--- src/rtl/counter_pkg.sv ---
// Shared defaults and a width-derivation helper for the modulo-N counter family.
package counter_pkg;

  localparam int MOD_N_DEFAULT     = 10;
  localparam int MOD_WIDTH_DEFAULT = 4;

  // Smallest register width able to hold 0..n-1; at least one bit.
  function automatic int mod_width_for(input int n);
    return (n <= 2) ? 1 : $clog2(n);
  endfunction

endpackage

--- src/rtl/mod_counter_cmp.sv ---
// Terminal-count decode: wrap when count >= N-1, flag exactly at N-1.
module mod_counter_cmp #(
  parameter int N     = 10,
  parameter int WIDTH = 4
) (
  input  logic [WIDTH-1:0] count_i,
  output logic             wrap_o,
  output logic             tc_o
);

  localparam logic [WIDTH-1:0] LAST = WIDTH'(N - 1);

  // Using >= rather than == lets an out-of-range value fall back to 0 in one edge.
  assign wrap_o = (count_i >= LAST);
  assign tc_o   = (count_i == LAST);

endmodule

--- src/rtl/mod_counter.sv ---
// Free-running modulo-N up-counter with a one-cycle terminal-count flag.
module mod_counter
  import counter_pkg::*;
#(
  parameter int N     = MOD_N_DEFAULT,
  parameter int WIDTH = MOD_WIDTH_DEFAULT
) (
  input  logic             clk,
  input  logic             rst,
  output logic [WIDTH-1:0] count,
  output logic             tc
);

  generate
    if (N < 2 || N > (1 << WIDTH)) begin : g_bad_params
      $error("mod_counter: N=%0d is outside 2..2**WIDTH (WIDTH=%0d)", N, WIDTH);
    end
  endgenerate

  logic [WIDTH-1:0] count_q;
  logic [WIDTH-1:0] count_d;
  logic             wrap;

  mod_counter_cmp #(
    .N     (N),
    .WIDTH (WIDTH)
  ) u_cmp (
    .count_i (count_q),
    .wrap_o  (wrap),
    .tc_o    (tc)
  );

  assign count_d = wrap ? '0 : count_q + WIDTH'(1);

  always_ff @(posedge clk or negedge rst) begin
    if (!rst) begin
      count_q <= '0;
    end else begin
      count_q <= count_d;
    end
  end

  assign count = count_q;

endmodule

--- config.mk ---
export PLATFORM = ihp-sg13g2
export DESIGN_NAME = mod_counter
export DESIGN_NICKNAME = d
export VERILOG_FILES = /design/src/rtl/counter_pkg.sv /design/src/rtl/mod_counter_cmp.sv /design/src/rtl/mod_counter.sv
export SDC_FILE = /design/constraint.sdc
export NUM_CORES = 1
export LEC_CHECK = 0
export BUFFER_PORTS_ARGS = -buffer_cell sg13g2_buf_2
export CAP_MARGIN = 10
export CORE_AREA = 17 17 80 83
export CTS_BUF_LIST = sg13g2_buf_16
export DETAILED_ROUTE_END_ITERATION = 7
export DIE_AREA = 0 0 97 100
export GPL_TIMING_DRIVEN = 0
export PLACE_DENSITY = 0.3
export SYNTH_ARGS = -nofsm -noshare
export SYNTH_HDL_FRONTEND = slang
export SYNTH_HIERARCHICAL = 1
export SYNTH_SLANG_ARGS = --single-unit
--- constraint.sdc ---
create_clock -name clk -period 1.15 [get_ports clk]
set_input_delay 0.23 -clock clk [delete_from_list [all_inputs] [get_ports clk]]
set_output_delay 0.23 -clock clk [all_outputs]
set_load 0.01 [all_outputs]
--- ihp-sg13g2_excerpts/config.mk ---
# Excerpt of ihp-sg13g2/config.mk
# A value set with ?= is a default, which the design's own settings replace.
export DONT_USE_CELLS += \
sg13g2_lgcp_1 \
sg13g2_sighold \
sg13g2_slgcp_1 \
sg13g2_dfrbp_2
export IO_PLACER_V ?= Metal2
export IO_PLACER_H ?= Metal3
export CORE_MARGIN ?= 17.5
export PLACE_DENSITY ?= 0.65
export MIN_ROUTING_LAYER    ?= Metal2
export MAX_ROUTING_LAYER    ?= Metal5
--- ihp-sg13g2_excerpts/tech.lef ---
# Excerpt of ihp-sg13g2/lef/sg13g2_tech.lef
LAYER Metal2
  TYPE ROUTING ;
  DIRECTION VERTICAL ;
  PITCH 0.48 ;
  WIDTH 0.20 ;
END Metal2
LAYER Metal3
  TYPE ROUTING ;
  DIRECTION HORIZONTAL ;
  PITCH 0.42 ;
  WIDTH 0.20 ;
END Metal3
LAYER Metal4
  TYPE ROUTING ;
  DIRECTION VERTICAL ;
  PITCH 0.48 ;
  WIDTH 0.20 ;
END Metal4
LAYER Metal5
  TYPE ROUTING ;
  DIRECTION HORIZONTAL ;
  PITCH 0.42 ;
  WIDTH 0.20 ;
END Metal5
# Excerpt of ihp-sg13g2/lef/sg13g2_stdcell.lef
SITE CoreSite
  CLASS CORE ;
  SIZE 0.48 BY 3.78 ;
END CoreSite
--- ihp-sg13g2_excerpts/setRC.tcl ---
# Excerpt of ihp-sg13g2/setRC.tcl
# Resistance in kohm and capacitance in pF, per um of wire. Final timing uses extracted values instead.
set_layer_rc -layer Metal2 -resistance 2.53519E-03 -capacitance 1.69121E-04
set_layer_rc -layer Metal3 -resistance 1.54329E-03 -capacitance 1.82832E-04
set_layer_rc -layer Metal4 -resistance 6.31424E-04 -capacitance 1.66454E-04
set_layer_rc -layer Metal5 -resistance 6.84051E-04 -capacitance 8.57431E-05
set_wire_rc -signal -resistance 2.07259E-03 -capacitance 1.73072E-04
set_wire_rc -clock -resistance 2.48603E-03 -capacitance 1.44812E-04
--- ihp-sg13g2_excerpts/cells.lib ---
/* Parts of the Liberty data used for synthesis and timing (excerpt, values as in the source).
   Cells: for some kinds of gate, the type with the most instances after synthesis (run 1). Some
   cells of the worst setup path after layout (run 1) are included. Delay tables are given for some
   arcs of that path, cut to the rows and columns near its slews and loads. Further tables are
   examples, with their first few index points only. Other cells, attributes and tables are omitted.
   */
/* ihp-sg13g2/lib/sg13g2_stdcell_typ_1p20V_25C.lib */
library (sg13g2_stdcell_typ_1p20V_25C) {
  delay_model : table_lookup;
  capacitive_load_unit (1,pf);
  leakage_power_unit : "1pW";
  time_unit : "1ns";
  voltage_unit : "1V";
  nom_temperature : 25;
  nom_voltage : 1.2;
  operating_conditions (sg13g2_stdcell_typ_1p20V_25C) {
    process : 1;
    temperature : 25;
    voltage : 1.2;
  }
  lu_table_template (TIMING_DELAY_7x7ds1) {
    variable_1 : input_net_transition;
    variable_2 : total_output_net_capacitance;
  }
  power_lut_template (passive_POWER_7x1ds1) {
    variable_1 : input_transition_time;
  }
  cell (sg13g2_buf_2) {
    area : 9.072;
    pin (X) {
      direction : "output";
      function : "A";
      timing () {
        related_pin : "A";
        timing_sense : positive_unate;
        timing_type : combinational;
        cell_rise (TIMING_DELAY_7x7ds1) {
          index_1 ("0.0186, 0.0966, 0.174");
          index_2 ("0.001, 0.0468");
          values ( \
            "0.0560683, 0.126202", \
            "0.0935084, 0.164723", \
            "0.117733, 0.190429" \
          );
        }
      }
    }
    pin (A) {
      direction : "input";
      capacitance : 0.00261926;
    }
  }
  cell (sg13g2_dfrbpq_1) {
    area : 48.9888;
    cell_leakage_power : 510.516;
    pin (Q) {
      direction : "output";
      function : "IQ";
      timing () {
        related_pin : "CLK";
        timing_sense : non_unate;
        timing_type : rising_edge;
        cell_rise (TIMING_DELAY_7x7ds1) {
          index_1 ("0.0186, 0.0966");
          index_2 ("0.0234, 0.039");
          values ( \
            "0.221556, 0.264872", \
            "0.259702, 0.303134" \
          );
        }
      }
    }
    pin (CLK) {
      direction : "input";
      capacitance : 0.00276968;
      internal_power () {
        rise_power (passive_POWER_7x1ds1) {
          index_1 ("0.0186, 0.0966, 0.174");
          values ( \
            "0.0110468, 0.0106605, 0.0106869" \
          );
        }
      }
    }
    pin (D) {
      direction : "input";
      capacitance : 0.00141962;
    }
    pin (RESET_B) {
      direction : "input";
      capacitance : 0.00508666;
    }
    ff (IQ,IQN) {
      clear : "RESET_B'";
      clocked_on : "CLK";
      next_state : "D";
    }
  }
  cell (sg13g2_nand2_2) {
    area : 10.8864;
    cell_leakage_power : 160.595;
    pin (Y) {
      direction : "output";
      function : "!(A*B)";
      timing () {
        related_pin : "A";
        timing_sense : negative_unate;
        timing_type : combinational;
        cell_fall (TIMING_DELAY_7x7ds1) {
          index_1 ("0.0186, 0.0966, 0.174");
          index_2 ("0.001, 0.0468, 0.078");
          values ( \
            "0.027759, 0.128487, 0.194985", \
            "0.0486642, 0.169885, 0.237191", \
            "0.0604594, 0.205843, 0.277278" \
          );
        }
      }
    }
    pin (A) {
      direction : "input";
      capacitance : 0.00559162;
    }
    pin (B) {
      direction : "input";
      capacitance : 0.00571313;
    }
  }
  cell (sg13g2_nor2_1) {
    area : 7.2576;
    cell_leakage_power : 82.9235;
    pin (Y) {
      direction : "output";
      function : "!(A+B)";
    }
    pin (A) {
      direction : "input";
      capacitance : 0.00304068;
    }
    pin (B) {
      direction : "input";
      capacitance : 0.00291906;
    }
  }
  cell (sg13g2_nor3_2) {
    area : 16.3296;
    pin (Y) {
      direction : "output";
      function : "!(A+B+C)";
      timing () {
        related_pin : "C";
        timing_sense : negative_unate;
        timing_type : combinational;
        cell_rise (TIMING_DELAY_7x7ds1) {
          index_1 ("0.0186, 0.0966, 0.174");
          index_2 ("0.001, 0.0468");
          values ( \
            "0.0462979, 0.253526", \
            "0.0695274, 0.282839", \
            "0.0837911, 0.313448" \
          );
        }
      }
    }
    pin (A) {
      direction : "input";
      capacitance : 0.00575969;
    }
    pin (B) {
      direction : "input";
      capacitance : 0.0057518;
    }
    pin (C) {
      direction : "input";
      capacitance : 0.00557185;
    }
  }
  cell (sg13g2_xor2_1) {
    area : 14.5152;
    cell_leakage_power : 184.817;
    pin (X) {
      direction : "output";
      function : "(A^B)";
    }
    pin (A) {
      direction : "input";
      capacitance : 0.00574527;
    }
    pin (B) {
      direction : "input";
      capacitance : 0.00513561;
    }
  }
}
The excerpt's cells in the synthesized netlist (run 1)
cells by type
  cell                          count  area of all instances (um^2)
  dfrbpq_1                      4      196.0
  nor2_1                        4      29.0
  nor3_2                        2      32.7
  xor2_1                        2      29.0
  nand2_2                       1      10.9
  types not in the excerpt (4)  4      39.9
  total                         17     337.5

Worst setup path after layout (run 1), arc by arc
Loads are pin plus wire capacitance. Wire resistance can move a delay away from a plain table lookup.

launch
  path kind = flip-flop to output port
  clock arrival at the launching flip-flop = 0.1150 ns

arcs
  cell      arc     edges       input wire delay (ns)  slew at the input (ns)  fanout  load (pF)  arc delay (ns)
  dfrbpq_1  CLK->Q  rise->rise  0.0000                 0.0164                  7       0.0358     0.2546
  nand2_2   A->Y    rise->fall  0.0005                 0.1503                  1       0.0061     0.0721
  nor3_2    C->Y    fall->rise  0.0000                 0.0517                  1       0.0046     0.0726
  buf_2     A->X    rise->rise  0.0000                 0.0728                  1       0.0147     0.1032

at the end point
  arrival time = 0.6184 ns
  data required time = 0.9200 ns
  slack = 0.3016 ns

==> summary.txt, run 1 <==
Outcome: complete, no violations
Via count: 143
Pre-antenna DRT Iters: 2
Routed Metal4 length: 0 um
Maximum vdd ir drop: 2.58 mV
Number of setup violations in the final report: 0
Total power: 0.000633 W
Worst-path clk slew: 0.02 ns
Final period demand of the worst path: 0.848 ns
Final Max Tran Viols: 0
Synth Area per Inst: 19.9 um^2
Tightest Pin Transition: 0.159 ns
Starting Density: 8.94%
Clk root buf: buf_16
Critical Path Start Type: register
Share of layout cells above drive strength 1: 46.2%
Max-cap violations: 0
Largest net degree at the start of global routing: 8
Die W: 97 um
Row cnt: 16
Synthesis-to-finish area growth: 56.5%
Worst EP required: 0.92 ns
Antenna Violating Nets Remaining: 0
Vias/cell: 5.50
N_diodes: 0
FF+latch count, synth: 4
Syn_nets: 19
Largest register FFs: 4
# nets final: 30
Routability cong.: 0.455
GRT Util Overall: 1.20%
Max FO, Critical Path: 7
DR DRC count: 0
PwrDens: 1200 nW/um^2
Hold WS: 0.314 ns
Critical setup path kind: reg -> out
Final period util: 73.8%
H-tree levels: 1
DR top layer: Metal3
Post-CTS Resized: 0
WL/cell: 24.9 um
Pleak: 206 nW
Setup TNS: 0 ns
Post-Synthesis Cell Area: 337 um^2
Hold crit path type: in -> async
R2R Setup Slk: 0.47 ns
Peak Freq: 1180 MHz
Critical Path End Type: primary output
Rel. slew slack: 93.7%
Unrepaired setup endpoints after global routing: false
Longest Clk Path Bufs: 2
Pins over their fanout limit: 0
Dominant cells by area after synthesis: dfrbpq_1 (58%), nor3_2 (9.7%), nor2_1 (8.6%)
Initial antenna violation count: 0
Die area: 9700 um^2
Initial DRC count: 12
Final WS setup: 0.302 ns
Metal2 wire length: 200 um
Postcts setup bufs: 0
Detailed-placement wirelength estimate: 491 um
Post-Synthesis Cells: 17
WL final: 647 um
Clock Latency Late Sink: 0.12 ns
Crit path DAT: 0.62 ns
Most frequent cells after synthesis: dfrbpq_1 (4), nor2_1 (4), nor3_2 (2), xor2_1 (2)
IO Pins: 7
Total CTS buffers: 3
Final clock skew: 0.000300 ns
Port Buffers: 6
Vias in the first global route: 162
CTS tree: done
Most used DFF post-synth: dfrbpq_1
DP Worst Slack: 0.432 ns
Die Y: 100 um
# Taps: 0
Sequential area share after synthesis: 58.1%
Post-synth top area cell: dfrbpq_1
Metal3 Wirelength: 447 um
CTS Hold Buffers Added: 0
Top cell type's share of synthesized area: 58.1%
Synth cell types: 9
Total gr overflow: 0
Core Area: 3770 um^2
CTS Sinks: 4
Yosys Warn Count: 4
Final hold vios: 0
First-pass GRT wire length: 972 um
[final cells by class]
class                      instances  area (um^2)
fill                             282         3250
multi-input combinational         13          142
sequential                         4          196
clock buffer                       3          136
timing repair buffer               6         54.4
[stage by stage]
stage,util [%],std cells,area (um^2)
CTS,14.0,26,528
global route,14.0,26,528
floorplan,-,17,337
finish,14.0,26,528
global placement,10.4,23,392
detailed placement,10.4,23,392
[worst paths after layout]
check,to,depth (start not counted),startpoint
hold / removal,count[3],1,rst
hold reg to reg,count[0],1,count[0]
min in group clk,count[0],1,count[0]
setup / recovery,tc,3,count[0]
max in group asynchronous,count[1],1,rst
setup reg to reg,count[3],3,count[0]
[cell usage in the layout, fill, tap and decap left out]
master	netlist	final
buf_2	0	6
nor2_1	4	4
dfrbpq_1	4	4
buf_16	0	3
xor2_1	2	2
nor3_2	2	2
nand2_1	1	1
xnor2_1	1	1
nand3_1	1	1
nand2_2	1	1
nor2b_1	1	1
[power breakdown]
group | internal, W | switching [W] | total [W]
sequential | 0.000181 | 0 | 0.000181
clock | 0.000378 | 0.0000711 | 0.000449
combinational | 0.000000889 | 0.00000165 | 0.00000254
[logic make-up (layout without fill, tap and decap cells)]
family        Yosys count  count (layout)  share of synthesized area (%)
simple gates           10              10                           29.0
buf+inv                 0               9                              0
flops                   4               4                           58.1
xor+xnor                3               3                           12.9
[worst max-delay path, cell delays in order, from the launching register on]
cell,delay [ns]
dfrbpq_1,0.25
nand2_2,0.07
nor3_2,0.07
buf_2,0.10
[routing by layer]
| layer | track usage (%) | up-vias |
|---|---|---|
| Metal5 | 0 | - |
| Metal4 | 0 | 0 |
| Metal3 | 2.96 | 0 |
| Metal2 | 1.60 | 67 |
| Metal1 | - | 76 |
No activity file was read; power rests on OpenSTA's default activity.
==> run 2: changes to the inputs <==
Clock period 1.15 ns to 0.8 ns, I/O delays scaled along.
==> run 2 against run 1 <==
Compared with the run above:
- via count did not move
- sequential share of layout area increased by 0.22 points
- first-iteration DRC count is the same
- total power is 44% higher
- clock-buffer cell count did not move
- setup slack worse by 0.23 ns
- global-route usage did not move
==> summary.txt, run 2 (synthesized netlist as in run 1, its figures left out) <==
Post-CTS Resized: 0
Routability cong.: 0.455
Largest register FFs: 4
Largest net degree at the start of global routing: 8
Final Max Tran Viols: 0
Share of layout cells above drive strength 1: 50.0%
Cell area after layout: 530 um^2
CTS tree: done
Pre-antenna DRT Iters: 2
Detailed-placement wirelength estimate: 491 um
Worst EP required: 0.64 ns
Initial DRC count: 12
Final period demand of the worst path: 0.733 ns
H-tree levels: 1
Critical Path Start Type: register
Setup TNS: 0 ns
CP peak stage delay: 0.21 ns
CTS Sinks: 4
Clock network power share: 70.8%
Final hold vios: 0
DR DRC count: 0
Die area: 9700 um^2
Max FO, Critical Path: 4
Starting Density: 8.94%
N_diodes: 0
WL/cell: 24.9 um
Tightest Pin Transition: 0.159 ns
# Taps: 0
Core Area: 3770 um^2
Total gr overflow: 0
Worst-path clk slew: 0.02 ns
Unrepaired setup endpoints after global routing: false
Crit path DAT: 0.57 ns
CP Cell Sequence: nand2_2 -> nor3_2 -> buf_2
Critical Path End Type: primary output
CTS Hold Buffers Added: 0
IO Pins: 7
Commonest non-fill, non-tap cell in the layout: buf_2
Vias/cell: 5.50
Clock Latency Late Sink: 0.12 ns
P_int: 0.000807 W
Switching part of the total power: 11.5%
Rel. slew slack: 93.7%
Outcome: complete, no violations
Pleak: 206 nW
WL final: 648 um
First-pass GRT wire length: 972 um
Net Switching: 0.000105 W
Final clock skew: 0.000300 ns
Hold crit path type: in -> async
Most used cells in the layout excluding fill and tap cells: buf_2 (6), nor2_1 (4), buf_16 (3), dfrbpq_1 (3)
Synthesis-to-finish area growth: 57.0%
PwrDens: 1720 nW/um^2
Total CTS buffers: 3
Vias in the first global route: 162
Die W: 97 um
Via count: 143
Port Buffers: 6
Critical setup path kind: reg -> out
# nets final: 30
Sequential power share: 28.8%
Crit-path slowest cell: dfrbpq_1
Postcts setup bufs: 0
Maximum vdd ir drop: 3.71 mV
Pins over their fanout limit: 0
Number of setup violations in the final report: 0
Antenna Violating Nets Remaining: 0
Longest Clk Path Bufs: 2
Final period util: 91.6%
Placed Area: 392 um^2
Peak Freq: 1370 MHz
Max-cap violations: 0
Logic pwr share: 0.4%
Clk root buf: buf_16
Row cnt: 16
GRT Util Overall: 1.20%
Die Y: 100 um
Initial antenna violation count: 0
[run 2: routing by layer]
| metal | vias to the layer above | wire length [um] | part of all wire (%) | global-route usage, % |
|---|---|---|---|---|
| Metal3 | 0 | 448 | 69 | 2.96 |
| Metal4 | 0 | 0 | 0 | 0 |
| Metal2 | 67 | 200 | 31 | 1.60 |
| Metal1 | 76 | - | - | - |
| Metal5 | - | 0 | 0 | 0 |
[run 2: worst paths after layout]
path | startpoint | to | slack [ns] | cells past startpoint
setup reg to reg | count[1] | count[3] | 0.13 | 3
min in group clk | count[0] | count[0] | 0.30 | 1
hold / removal | rst | count[0] | 0.24 | 1
hold reg to reg | count[0] | count[0] | 0.30 | 1
setup / recovery | count[3] | tc | 0.07 | 3
max in group asynchronous | rst | count[1] | 0.54 | 1
[run 2: final cells by class]
type,instances,area [um^2]
sequential,4,198
fill,283,3240
multi-input combinational,13,142
clock buffer,3,136
timing repair buffer,6,54.4
[run 2: worst max-delay path, delay by kind of cell (launching register included)]
family,cells,cell delay (ns)
flops,1,0.21
buf+inv,1,0.10
simple gates,2,0.14
[run 2: metrics by stage]
stage | power (W) | worst slack, ns | std cells | hold slack [ns] | util [%]
finish | 0.000912 | 0.0674 | 26 | 0.244 | 14.0
global route | 0.000931 | 0.0457 | 26 | 0.248 | 14.0
CTS | 0.000916 | 0.0201 | 26 | 0.243 | 14.0
detailed placement | 0.000265 | 0.118 | 23 | 0.352 | 10.4
global placement | 0.000265 | 0.130 | 23 | 0.349 | 10.4
floorplan | 0.000262 | 0.151 | 17 | 0.257 | -
[run 2: power groups by stage]
stage / Sequential [W] / Combinational (W) / Clock, W
finish: 0.000263 / 0.00000366 / 0.000645
global route: 0.000263 / 0.00000410 / 0.000664
detailed placement: 0.000262 / 0.00000382 / 0
floorplan: 0.000262 / 0.00000000200 / 0
CTS: 0.000260 / 0.00000383 / 0.000652
global placement: 0.000262 / 0.00000343 / 0
==> run 3: changes to the inputs <==
Settings changed: RECOVER_POWER set to 25.
==> run 3 against run 2 <==
Compared with the run above:
- clock skew barely moved
- clock power about the same
- clock-buffer cell count unchanged
- design area fell by 0.34%
- critical path depth unchanged
- non-clock buffer count unchanged
- largest cell class unchanged
- first-iteration DRC count up 75%
==> summary.txt, run 3 (synthesized netlist as in run 1, its figures left out) <==
Crit path DAT: 0.57 ns
CTS tree: done
Critical setup path kind: reg -> out
Fin util: 14.0%
Core Area: 3770 um^2
Detailed-placement wirelength estimate: 491 um
Row cnt: 16
Register Area: 198 um^2
Most used cells in the layout excluding fill and tap cells: buf_2 (5), nor2_1 (4), buf_16 (3), dfrbpq_1 (3)
Setup TNS: 0 ns
Final Max Tran Viols: 0
Tightest Pin Transition: 0.158 ns
Area of the multi-input gates: 142 um^2
Vias in the first global route: 162
Total CTS buffers: 3
Total gr overflow: 0
DP Worst Slack: 0.118 ns
First-pass GRT wire length: 972 um
R2R Setup Slk: 0.13 ns
Outcome: complete, no violations
Unrepaired setup endpoints after global routing: false
IO Pins: 7
PwrDens: 1720 nW/um^2
Clock Latency Late Sink: 0.12 ns
Synthesis-to-finish area growth: 56.5%
Final hold vios: 0
CTS Sinks: 4
Pins over their fanout limit: 0
Longest Clk Path Bufs: 2
Die area: 9700 um^2
Clk root buf: buf_16
Worst-path clk slew: 0.02 ns
Number of setup violations in the final report: 0
Final period demand of the worst path: 0.733 ns
FILL cells: 284
Commonest non-fill, non-tap cell in the layout: buf_2
Initial antenna violation count: 0
Antenna Violating Nets Remaining: 0
Critical Path End Type: primary output
Final clock skew: 0.000384 ns
Vias/cell: 5.46
# Taps: 0
N_diodes: 0
Largest net degree at the start of global routing: 8
Pleak: 206 nW
Share of layout cells above drive strength 1: 46.2%
Via count: 142
Largest register FFs: 4
Critical Path Start Type: register
Reg-to-Reg End: count[3]
Port Buffers: 6
Initial DRC count: 21
Max FO, Critical Path: 4
WL/cell: 24.9 um
Pre-antenna DRT Iters: 2
Starting Density: 8.94%
Die W: 97 um
Die Y: 100 um
Final WS setup: 0.0674 ns
Worst EP required: 0.64 ns
GRT Util Overall: 1.20%
Hold crit path type: in -> async
Final period util: 91.6%
R2R depth: 3
R2r startpoint: count[1]
# nets final: 30
Rel. slew slack: 93.7%
Peak Freq: 1370 MHz
DR DRC count: 0
Postcts setup bufs: 0
WL final: 648 um
Maximum vdd ir drop: 3.71 mV
Routability cong.: 0.455
Max-cap violations: 0
H-tree levels: 1
[run 3: report_power, final]
| group | total, W | internal (W) | switching [W] |
|---|---|---|---|
| clock | 0.000645 | 0.000543 | 0.000101 |
| combinational | 0.00000318 | 0.000000772 | 0.00000240 |
| sequential | 0.000263 | 0.000263 | 0 |
| total | 0.000911 | 0.000807 | 0.000104 |
[run 3: worst max path at each step]
| stage | from | end | slack (ns) | depth (start not counted) |
|---|---|---|---|---|
| 2_1_floorplan | count[0] | count[3] | 0.15 | 3 |
| 3_3_place_gp | count[0] | count[3] | 0.13 | 3 |
| 3_5_place_dp | count[0] | count[3] | 0.12 | 3 |
| 4_1_cts | count[0] | tc | 0.02 | 3 |
| 5_1_grt | count[3] | tc | 0.05 | 3 |
| 6_report | count[3] | tc | 0.07 | 3 |
[run 3: timing repair]
| action | 4_1_cts | 5_1_grt |
|---|---|---|
| hold buffers | 0 | 0 |
| resized for setup | 0 | 1 |
| endpoints found under the setup margin | 0 | 1 |
[run 3: per-layer routing]
metal   vias to the layer above  track usage, %  wire (um)
Metal2                       66            1.60        201
Metal3                        0            2.96        447
Metal5                        -               0          0
Metal1                       76               -          -
Metal4                        0               0          0
[run 3: per-stage QoR]
step | instance area [um^2] | instances | total power (W) | hold slack [ns]
6_report | 528 | 26 | 0.000911 | 0.290
5_1_grt | 528 | 26 | 0.000930 | 0.302
4_1_cts | 528 | 26 | 0.000916 | 0.243
3_5_place_dp | 392 | 23 | 0.000265 | 0.352
3_3_place_gp | 392 | 23 | 0.000265 | 0.349
2_1_floorplan | 337 | 17 | 0.000262 | 0.257
[run 3: worst max-delay path, stage by stage (launching register included)]
cell and delay, ns:
dfrbpq_1 0.21, nand2_2 0.07, nor3_2 0.07, buf_2 0.10
[run 3: final cells by class]
type | instances | area share (%)
Timing Repair Buffer | 6 | 9.97
Multi-Input combinational cell | 13 | 26.8
Clock buffer | 3 | 25.8
Sequential cell | 4 | 37.5
